**src/rtl/barrido_pkg.sv**
```systemverilog
// barrido_pkg: shared types for the memory sweep fault logging path
package barrido_pkg;
   localparam int ADDR_W_DEF = 20;
   typedef enum logic [1:0] {ERR_NONE = 2'b00, ERR_HIGH = 2'b01, ERR_BOTH = 2'b10, ERR_ILLEGAL = 2'b11} err_e;
   typedef enum logic [1:0] {S_IDLE, S_CAPTURE, S_DONE} log_state_e;
   typedef struct packed {
      logic [ADDR_W_DEF-1:0] addr;
      err_e                  typ;
   } log_entry_t;
endpackage

```
**src/rtl/fault_fifo.sv**
```systemverilog
// fault_fifo: synchronous first-word-fall-through FIFO with flush and level
module fault_fifo #(
   parameter int W     = 8,
   parameter int DEPTH = 4
) (
   input  logic                     clk,
   input  logic                     rst_n,
   input  logic                     flush,
   input  logic                     push,
   input  logic                     pop,
   input  logic [W-1:0]             din,
   output logic [W-1:0]             dout,
   output logic                     full,
   output logic                     empty,
   output logic [$clog2(DEPTH):0]   level
);
   localparam int AW = $clog2(DEPTH);
   localparam int LW = AW + 1;
   logic [W-1:0]  mem [DEPTH];
   logic [AW-1:0] wp, rp;
   logic          wr, rd;
   // a push into a full FIFO is only accepted when the head leaves in the same cycle
   assign wr    = push & (~full | pop);
   assign rd    = pop & ~empty;
   assign full  = level == LW'(DEPTH);
   assign empty = level == '0;
   assign dout  = mem[rp];
   always_ff @(posedge clk or negedge rst_n)
      if (!rst_n) begin
         wp    <= '0;
         rp    <= '0;
         level <= '0;
      end else if (flush) begin
         wp    <= '0;
         rp    <= '0;
         level <= '0;
      end else begin
         if (wr) wp <= wp + 1'b1;
         if (rd) rp <= rp + 1'b1;
         level <= level + LW'(wr) - LW'(rd);
      end
   always_ff @(posedge clk)
      if (wr && !flush) mem[wp] <= din;
endmodule

```
**src/rtl/fault_logger.sv**
```systemverilog
// fault_logger: logs faulty sweep read-backs into a FIFO and keeps per-class fault counters
import barrido_pkg::*;
module fault_logger #(
   parameter int ADDR_W    = ADDR_W_DEF,
   parameter int LOG_DEPTH = 64,
   parameter int RD_LAT    = 1,
   parameter int CNT_W     = 21
) (
   input  logic                         clk,
   input  logic                         rst_n,
   input  logic                         read_phase,
   input  logic [ADDR_W-1:0]            addr_in,
   input  logic [1:0]                   error_type,
   input  logic                         sweep_done,
   output logic                         out_valid,
   input  logic                         out_ready,
   output logic [ADDR_W-1:0]            out_addr,
   output logic [1:0]                   out_type,
   output logic [CNT_W-1:0]             high_cnt,
   output logic [CNT_W-1:0]             both_cnt,
   output logic [CNT_W-1:0]             dropped_cnt,
   output logic                         overflow,
   output logic                         illegal_seen,
   output logic                         log_done,
   output logic [$clog2(LOG_DEPTH):0]   fifo_level
);
   logic        v_d, d_d;
   logic [ADDR_W-1:0] a_d;
   generate
      if (RD_LAT == 0) begin : g_direct
         assign v_d = read_phase;
         assign a_d = addr_in;
         assign d_d = sweep_done;
      end else begin : g_pipe
         logic [RD_LAT-1:0] v_sr, d_sr;
         logic [ADDR_W-1:0] a_sr [RD_LAT];
         always_ff @(posedge clk or negedge rst_n)
            if (!rst_n) begin
               v_sr <= '0;
               d_sr <= '0;
               for (int i = 0; i < RD_LAT; i++) a_sr[i] <= '0;
            end else begin
               v_sr[0] <= read_phase;
               d_sr[0] <= sweep_done;
               a_sr[0] <= addr_in;
               for (int i = 1; i < RD_LAT; i++) begin
                  v_sr[i] <= v_sr[i-1];
                  d_sr[i] <= d_sr[i-1];
                  a_sr[i] <= a_sr[i-1];
               end
            end
         assign v_d = v_sr[RD_LAT-1];
         assign d_d = d_sr[RD_LAT-1];
         assign a_d = a_sr[RD_LAT-1];
      end
   endgenerate
   log_state_e state;
   logic       rp_q, flush, sample, push, pop, full, empty, drop;
   err_e       et;
   log_entry_t din, head;
   function automatic logic [CNT_W-1:0] sat(input logic [CNT_W-1:0] x);
      return &x ? x : x + CNT_W'(1);
   endfunction
   assign et     = err_e'(error_type);
   // a new sweep restarts the log only from IDLE/DONE, never mid-capture
   assign flush  = read_phase & ~rp_q & (state != S_CAPTURE);
   assign sample = (state == S_CAPTURE) & v_d;
   assign push   = sample & (et == ERR_HIGH || et == ERR_BOTH);
   assign pop    = ~empty & out_ready;
   assign drop   = push & full & ~pop;
   assign din    = '{addr: ADDR_W_DEF'(a_d), typ: et};
   assign out_valid = ~empty;
   assign out_addr  = empty ? '0 : ADDR_W'(head.addr);
   assign out_type  = empty ? '0 : head.typ;
   fault_fifo #(.W($bits(log_entry_t)), .DEPTH(LOG_DEPTH)) u_fifo (
      .clk   (clk),
      .rst_n (rst_n),
      .flush (flush),
      .push  (push),
      .pop   (pop),
      .din   (din),
      .dout  (head),
      .full  (full),
      .empty (empty),
      .level (fifo_level)
   );
   always_ff @(posedge clk or negedge rst_n)
      if (!rst_n) begin
         state        <= S_IDLE;
         rp_q         <= 1'b0;
         high_cnt     <= '0;
         both_cnt     <= '0;
         dropped_cnt  <= '0;
         overflow     <= 1'b0;
         illegal_seen <= 1'b0;
         log_done     <= 1'b0;
      end else begin
         rp_q <= read_phase;
         if (flush) begin
            state        <= S_CAPTURE;
            high_cnt     <= '0;
            both_cnt     <= '0;
            dropped_cnt  <= '0;
            overflow     <= 1'b0;
            illegal_seen <= 1'b0;
            log_done     <= 1'b0;
         end else if (sample) begin
            if (et == ERR_HIGH) high_cnt <= sat(high_cnt);
            if (et == ERR_BOTH) both_cnt <= sat(both_cnt);
            if (et == ERR_ILLEGAL) illegal_seen <= 1'b1;
            if (drop) begin
               dropped_cnt <= sat(dropped_cnt);
               overflow    <= 1'b1;
            end
            if (d_d) begin
               state    <= S_DONE;
               log_done <= 1'b1;
            end
         end
      end
endmodule

```
**config.mk**
```make
export PLATFORM = asap7
export DESIGN_NAME = fault_logger
export DESIGN_NICKNAME = d
export VERILOG_FILES = /design/src/rtl/barrido_pkg.sv /design/src/rtl/fault_fifo.sv /design/src/rtl/fault_logger.sv
export SDC_FILE = /design/constraint.sdc
export NUM_CORES = 2
export LEC_CHECK = 0
export BUFFER_PORTS_ARGS = -buffer_cell BUFx3_ASAP7_75t_R
export CAP_MARGIN = 20
export CORE_MARGIN = 1
export CORE_UTILIZATION = 50
export CORNER = TC
export CTS_CLUSTER_SIZE = 16
export DETAILED_ROUTE_END_ITERATION = 6
export PLACE_DENSITY = 0.68
export SYNTH_ARGS = -nofsm -noshare
export SYNTH_HDL_FRONTEND = slang
export SYNTH_SLANG_ARGS = --single-unit
export TNS_END_PERCENT = 1
```
**constraint.sdc**
```tcl
# times in ps, capacitances in fF
create_clock -name clk -period 570 [get_ports clk]
set_input_delay 114 -clock clk [delete_from_list [all_inputs] [get_ports clk]]
set_output_delay 114 -clock clk [all_outputs]
set_load 0.5 [all_outputs]
```
# Word level (Yosys, flattened, before mapping)
# Memory sizes are Yosys's and may differ from the RTL's.
# Index checks and enable logic that the tools add are counted.
classes:
  reduce_logical: 21
  n_addsub: 7
  bitwise: 14
  mux: 33
  n_eq_ne: 9
op_table:
  columns: ["operator", "n"]
  rows:
  - ["21-bit two-way mux", 12]
  - ["21-bit by 1-bit adder with 21-bit output, second input constant", 3]
  - ["21-bit AND reduction", 3]
  - ["6-bit two-way mux", 4]
  - ["20-bit two-way mux", 1]
  - ["2-bit nonzero test", 8]
  - ["6-bit by 1-bit adder with 6-bit output, second input constant", 2]
  - ["1-bit two-way mux", 11]
  - ["1-bit AND", 9]
  - ["3-bit AND reduction", 3]
  - ["2-bit two-way mux", 4]
  - ["2-bit by 1-bit != test with 1-bit output, second input constant", 4]
  - ["7-bit by 1-bit adder with 7-bit output", 1]
  - ["7-bit equality test, second input constant", 1]
  - ["7-bit logical NOT", 1]
  - ["7-bit two-way mux", 1]
  - ["7-bit by 1-bit subtractor with 7-bit output", 1]
  - ["2-bit AND reduction", 3]
  - ["2-bit by 1-bit equality test with 1-bit output, second input constant", 2]
  - ["2-bit equality test, second input constant", 2]
  - ["1-bit NOT", 4]
  - ["1-bit logical AND", 1]
  - ["1-bit logical NOT", 1]
  - ["1-bit logical OR", 1]
  - ["1-bit bitwise OR", 1]
word_totals:
  output_inout_bits: 96
  word_cells: 98
  ramBits: 1408
  regBits: 109
  memories: 1
  in_bits: 27
memory_table:
  columns: ["name", "depth", "width", "read_ports", "rd_ports_with_merged_regs", "write_ports", "line", "rtl"]
  rows:
  - ["u_fifo.mem", 64, 22, 1, 0, 1, "fault_fifo.sv:19", "logic [W-1:0] mem [DEPTH];"]

# Depth between registers and ports, before layout
logic_depth:
  ltp_word: 8
  mapped_depth: 13
  depth_no_buf: 12

# Hierarchy
# From an unflattened synthesis, not the netlist that was laid out.
unflattened:
  cells_unflattened: 8406
  area_unflattened_um2: 1054.863
by_module_without_submodules:
  columns: ["mod", "cells_each", "seq_area_each_um2", "area_each_um2", "instances"]
  rows:
  - ["fault_fifo", 7899, 417.775, 983.931, 1]
  - ["fault_logger", 507, 33.738, 70.932, 1]

# Least setup slack after synthesis
# Ideal clock, no wire load.
synth_timing:
  path_kind: "register to register"
  from: "register u_fifo.level[1]"
  to: "register u_fifo.level[6]"
  required_time_ps: 549.2
  setup_ps: 20.8
  n_path_buf: 1
  arrival_ps: 428.9
  synth_period_minus_slack_ps: 449.6
  path_stages_with_launch: 14
  setup_slack_ps: 120.4
  path_cell_list: "DFFASRHQNx1 -> AND4x1 -> AND3x1 -> BUFx2 -> INVx1 -> AND2x2 -> XNOR2x2 -> AND2x2 -> FAx1 -> OR4x1 -> INVx1 -> AND3x1 -> OR3x1 -> AND3x1"
synth_between:
  elab_chain_cells: 8
  elab_cells_between_ends: 11
  classes_between: "2 x add/sub; 1 x eq/ne; 1 x mux; 6 x bitwise; 1 x reduce/logical"
synth_rtl:
  columns: ["element", "line", "rtl"]
  rows:
  - ["start, declared", "fault_fifo.sv:15", "output logic [$clog2(DEPTH):0] level"]
  - ["start signal, assigned", "fault_fifo.sv:40", "level <= level + LW'(wr) - LW'(rd);"]
  - ["7-bit logical NOT *", "fault_fifo.sv:26", "assign empty = level == '0;"]
  - ["1-bit NOT *", null, null]
  - ["named net out_valid", "fault_logger.sv:15", "output logic out_valid,"]
  - ["1-bit AND", "fault_logger.sv:69", "assign pop = ~empty & out_ready;"]
  - ["1-bit bitwise OR", "fault_fifo.sv:23", "assign wr = push & (~full | pop);"]
  - ["1-bit AND", "fault_fifo.sv:23", null]
  - ["7-bit by 1-bit adder with 7-bit output", "fault_fifo.sv:40", null]
  - ["7-bit by 1-bit subtractor with 7-bit output *", "fault_fifo.sv:40", null]
  - ["7-bit two-way mux *", "fault_fifo.sv:33", "end else if (flush) begin"]
# The timed path passes the listed nets; every way through them passes the cells marked *.
# A chain may end at the register's enable or synchronous reset.

# Worst setup path in the final report
layout_timing:
  from: "register u_fifo.rp[2]"
  to: "output port out_addr[6]"
layout_between:
  elab_chain_cells: 2
layout_rtl:
  columns: ["element", "line", "rtl"]
  rows:
  - ["start, declared", "fault_fifo.sv:20", "logic [AW-1:0] wp, rp;"]
  - ["start signal, assigned", "fault_fifo.sv:39", "if (rd) rp <= rp + 1'b1;"]
  - ["memory 64 x 22 bit", null, null]
  - ["20-bit two-way mux", "fault_logger.sv:73", "assign out_addr = empty ? '0 : ADDR_W'(head.addr);"]
  - ["end, declared", "fault_logger.sv:17", "output logic [ADDR_W-1:0] out_addr,"]
# No other way between the ends.

==> results.yml <==
floorplanning:
  ios: 123
  die_h_um: 47.5
  fp.coreArea_mm2: 0.00206
  rows: 168
  dieArea_mm2: 0.00226
  fp.dieW_um: 47.5
  start_util_pct: 50.3
cells_and_area:
  nets: 7526
  n_antenna_cell: 0
  syn2layout_area_growth_pct: 5.51
  drive_gt1_share_pct: 37.9
  fillerInstances: 10000
timing:
  hold_violations: 0
  fin_crit_ps: 664
  clock-skew-final_ps: 14.4
  rsz0062_at_grt: "yes"
  fin_crit_sh_pct: 117
  fin_tns_setup_ps: -1650
  worstMarginPinSlew_ps: 304
  max-slew-margin-rel_pct: 4.93
  maxSlewViolCount: 0
  final-setup-viol-count: 22
  fin_ws_ps: -94.3
  fmax_ghz: 1.51
worst_setup_path:
  crit_required_ps: 456
  critPathMaxFanout: 55
  arrival_ps: 550
  r2r-end: "u_fifo.mem[45][18]"
  worstSetupPathType: "flip-flop to output port"
  r2r_slack_ps: 58
  start_kind: "flip-flop"
  r2r_start: "u_fifo.level[1]"
  r2r_cells: 8
  crit_path_end_kind: "output port"
synth:
  ys.warnings.count: 1
  synth_flop_cell: "DFFHQNx1"
  async_flop_share_pct: 7.12
  netlist_area_mm2: 0.00104
  synthCells: 7628
  synthDistinctLibCells: 45
  synth-seq-cells: 1516
  ys_seq_area_share_pct: 43.6
  syn_avg_cell_area_um2: 0.136
cts:
  cts_made_buffers: 104
  clk_latency_ps: 107
  clkTransAtPathRegs_ps: 15
  root_buffer: "BUFx16f"
  clock_path_buffers: 3
  cts_tree: "built"
  htree_levels: 3
  cts.sink_count: 1516
min_path:
  hold_path_depth: 2
  holdPathEnd: "a_d[7]"
  hp-class: "input port to flip-flop"
  worstHoldStart: "addr_in[7]"
route:
  vias_per_cell: 8.88
  num_vias: 70500
  post_drt_wl_per_cell_um: 3.45
  drt-pass1-iter-count: 5
  wl_mm: 27.4
  postRouteAntennaNets: 0
  drc: 0
  drt_iter0_drc: 1425
power_and_ir_drop:
  leakage_nw: 1170
  powerDensity_mw_per_mm2: 8560
  ir_drop_v: 0.00415
placement:
  portBuffers: 122
  post-dp-hpwl_mm: 17.3
  place.gp.congestion: 0.606
  pre_cts_slack_ps: 32.6
outcome:
  violations: "setup timing"
  status: "complete, but fails checks"
global_route:
  grt_max_degree: 92
  grt_pass1_vias: 61500
  grt_remaining_overflow: 0
  grt_usage_pct: 14.0
  grt_pass1_wl_mm: 39.0
run:
  drv_cap: 0
## worst max-delay path, stage by stage (launching register included)
cell and delay (ps):
DFFASRHQNx1 77, BUFx3 32, AND2x2 29, BUFx6f 29
OA211x2 78, OR4x1 42, AO33x2 57, NOR3x1 23
BUFx3 27
## Yosys cell counts, drive strengths merged, types with 20 or more instances
cell	number	share of area, %
NOR2	133	1.1
OAI21	30	0.34
DFFASRHQN	108	3.9
AO22	276	3.5
OA211	112	1.3
DFFHQN	1408	40
OA21	83	0.82
AO33	47	0.66
OR5	20	0.23
AO21	692	5.8
AND3	49	0.41
OR3	174	1.5
OR2	152	1.3
INV	137	0.58
BUF	726	5.3
OR4	60	0.59
AOI21	1285	14
NAND2	157	1.3
NOR3	26	0.41
AND2	1881	16
## cell families (layout without fill, tap and decap cells)
| logic type | count (synthesis) | in the layout | synth area share [%] |
|---|---|---|---|
| AO/OA/AOI/OAI | 2557 | 2557 | 27.3 |
| XOR/XNOR | 18 | 18 | 0.281 |
| adder cells (fa/ha/maj) | 1 | 1 | 0.0197 |
| buffers and inverters | 863 | 651 | 5.83 |
| flip-flops | 1516 | 1516 | 43.6 |
| other | 1 | 108 | 0.00422 |
| AND/OR/NAND/NOR | 2672 | 2672 | 23.0 |
## placed cells by master (no fill, tap or decap), drive strengths merged, types with 112 or more instances in the layout
| cell type | instances |
|---|---|
| AOI21 | 1285 |
| OR3 | 174 |
| NOR2 | 133 |
| OR2 | 152 |
| NAND2 | 157 |
| AO21 | 692 |
| AO22 | 276 |
| AND2 | 1881 |
| OA211 | 112 |
| BUF | 509 |
| DFFHQN | 1408 |
| INV | 139 |
## area by class of cell
type	count	area [um2]	area share (%)
Inverter	137	6.12	0.560
Clock inverter	5	1.63	0.149
Multi-Input combinational cell	5248	528	48.3
Sequential cell	1516	452	41.3
Timing Repair Buffer	383	42.8	3.91
Clock buffer	126	46.8	4.28
Tap cell	421	12.3	1.12
Tie cell	108	4.72	0.432
## flip-flops by register name, indices dropped and copies added, names as in the netlist, 6 cells and up
signal and cells:
a_d 20, u_fifo.wp 6, high_cnt 21, dropped_cnt 21, u_fifo.mem 1408, u_fifo.level 7, both_cnt 21, u_fifo.rp 6
## per-layer routing
metal	GRT usage, %	routed length [um]	up-vias
M1	-	-	25300
M2	34.2	10500	40200
M3	27.8	12900	4607
M4	4.07	3290	431
M5	2.34	653	19
M6	0.00544	18	4
M7	0.200	46	-
## timing repair
action	in CTS	in global routing
setup endpoints to repair	22	22
cloned	2	17
gates resized for setup	69	100
endpoints found under the hold margin	23	0
setup buffers	5	15
hold buffers	23	0
pin swaps	28	65
## stage by stage
stage	total power [mW]	hold WS [ps]	util (%)	std cells	instance area, um2
floorplan	5.48	50.0	-	7735	1040
global placement	6.14	51.0	50.0	7752	1030
detailed placement	6.15	51.5	50.0	7752	1030
CTS	9.16	0.429	52.6	7912	1080
global route	9.54	11.7	53.0	7944	1090
finish	9.36	23.1	53.0	7944	1090
## power by group
part,internal [mW],switching [mW]
clock network,1.85,1.16
logic,1.19,1.59
registers,3.40,0.153
## worst max path at each step
| stage | slack [ps] | startpoint | depth (start not counted) | to |
|---|---|---|---|---|
| 2_1_floorplan | 120 | u_fifo.level[1] | 13 | u_fifo.level[6] |
| 3_3_place_gp | 35 | u_fifo.rp[0] | 11 | out_addr[1] |
| 3_5_place_dp | 33 | u_fifo.rp[0] | 11 | out_addr[1] |
| 4_1_cts | -65 | u_fifo.rp[0] | 10 | out_addr[4] |
| 5_1_grt | -109 | u_fifo.rp[2] | 8 | out_addr[6] |
| 6_report | -94 | u_fifo.rp[2] | 8 | out_addr[6] |
No activity file was read; power rests on OpenSTA's default activity.
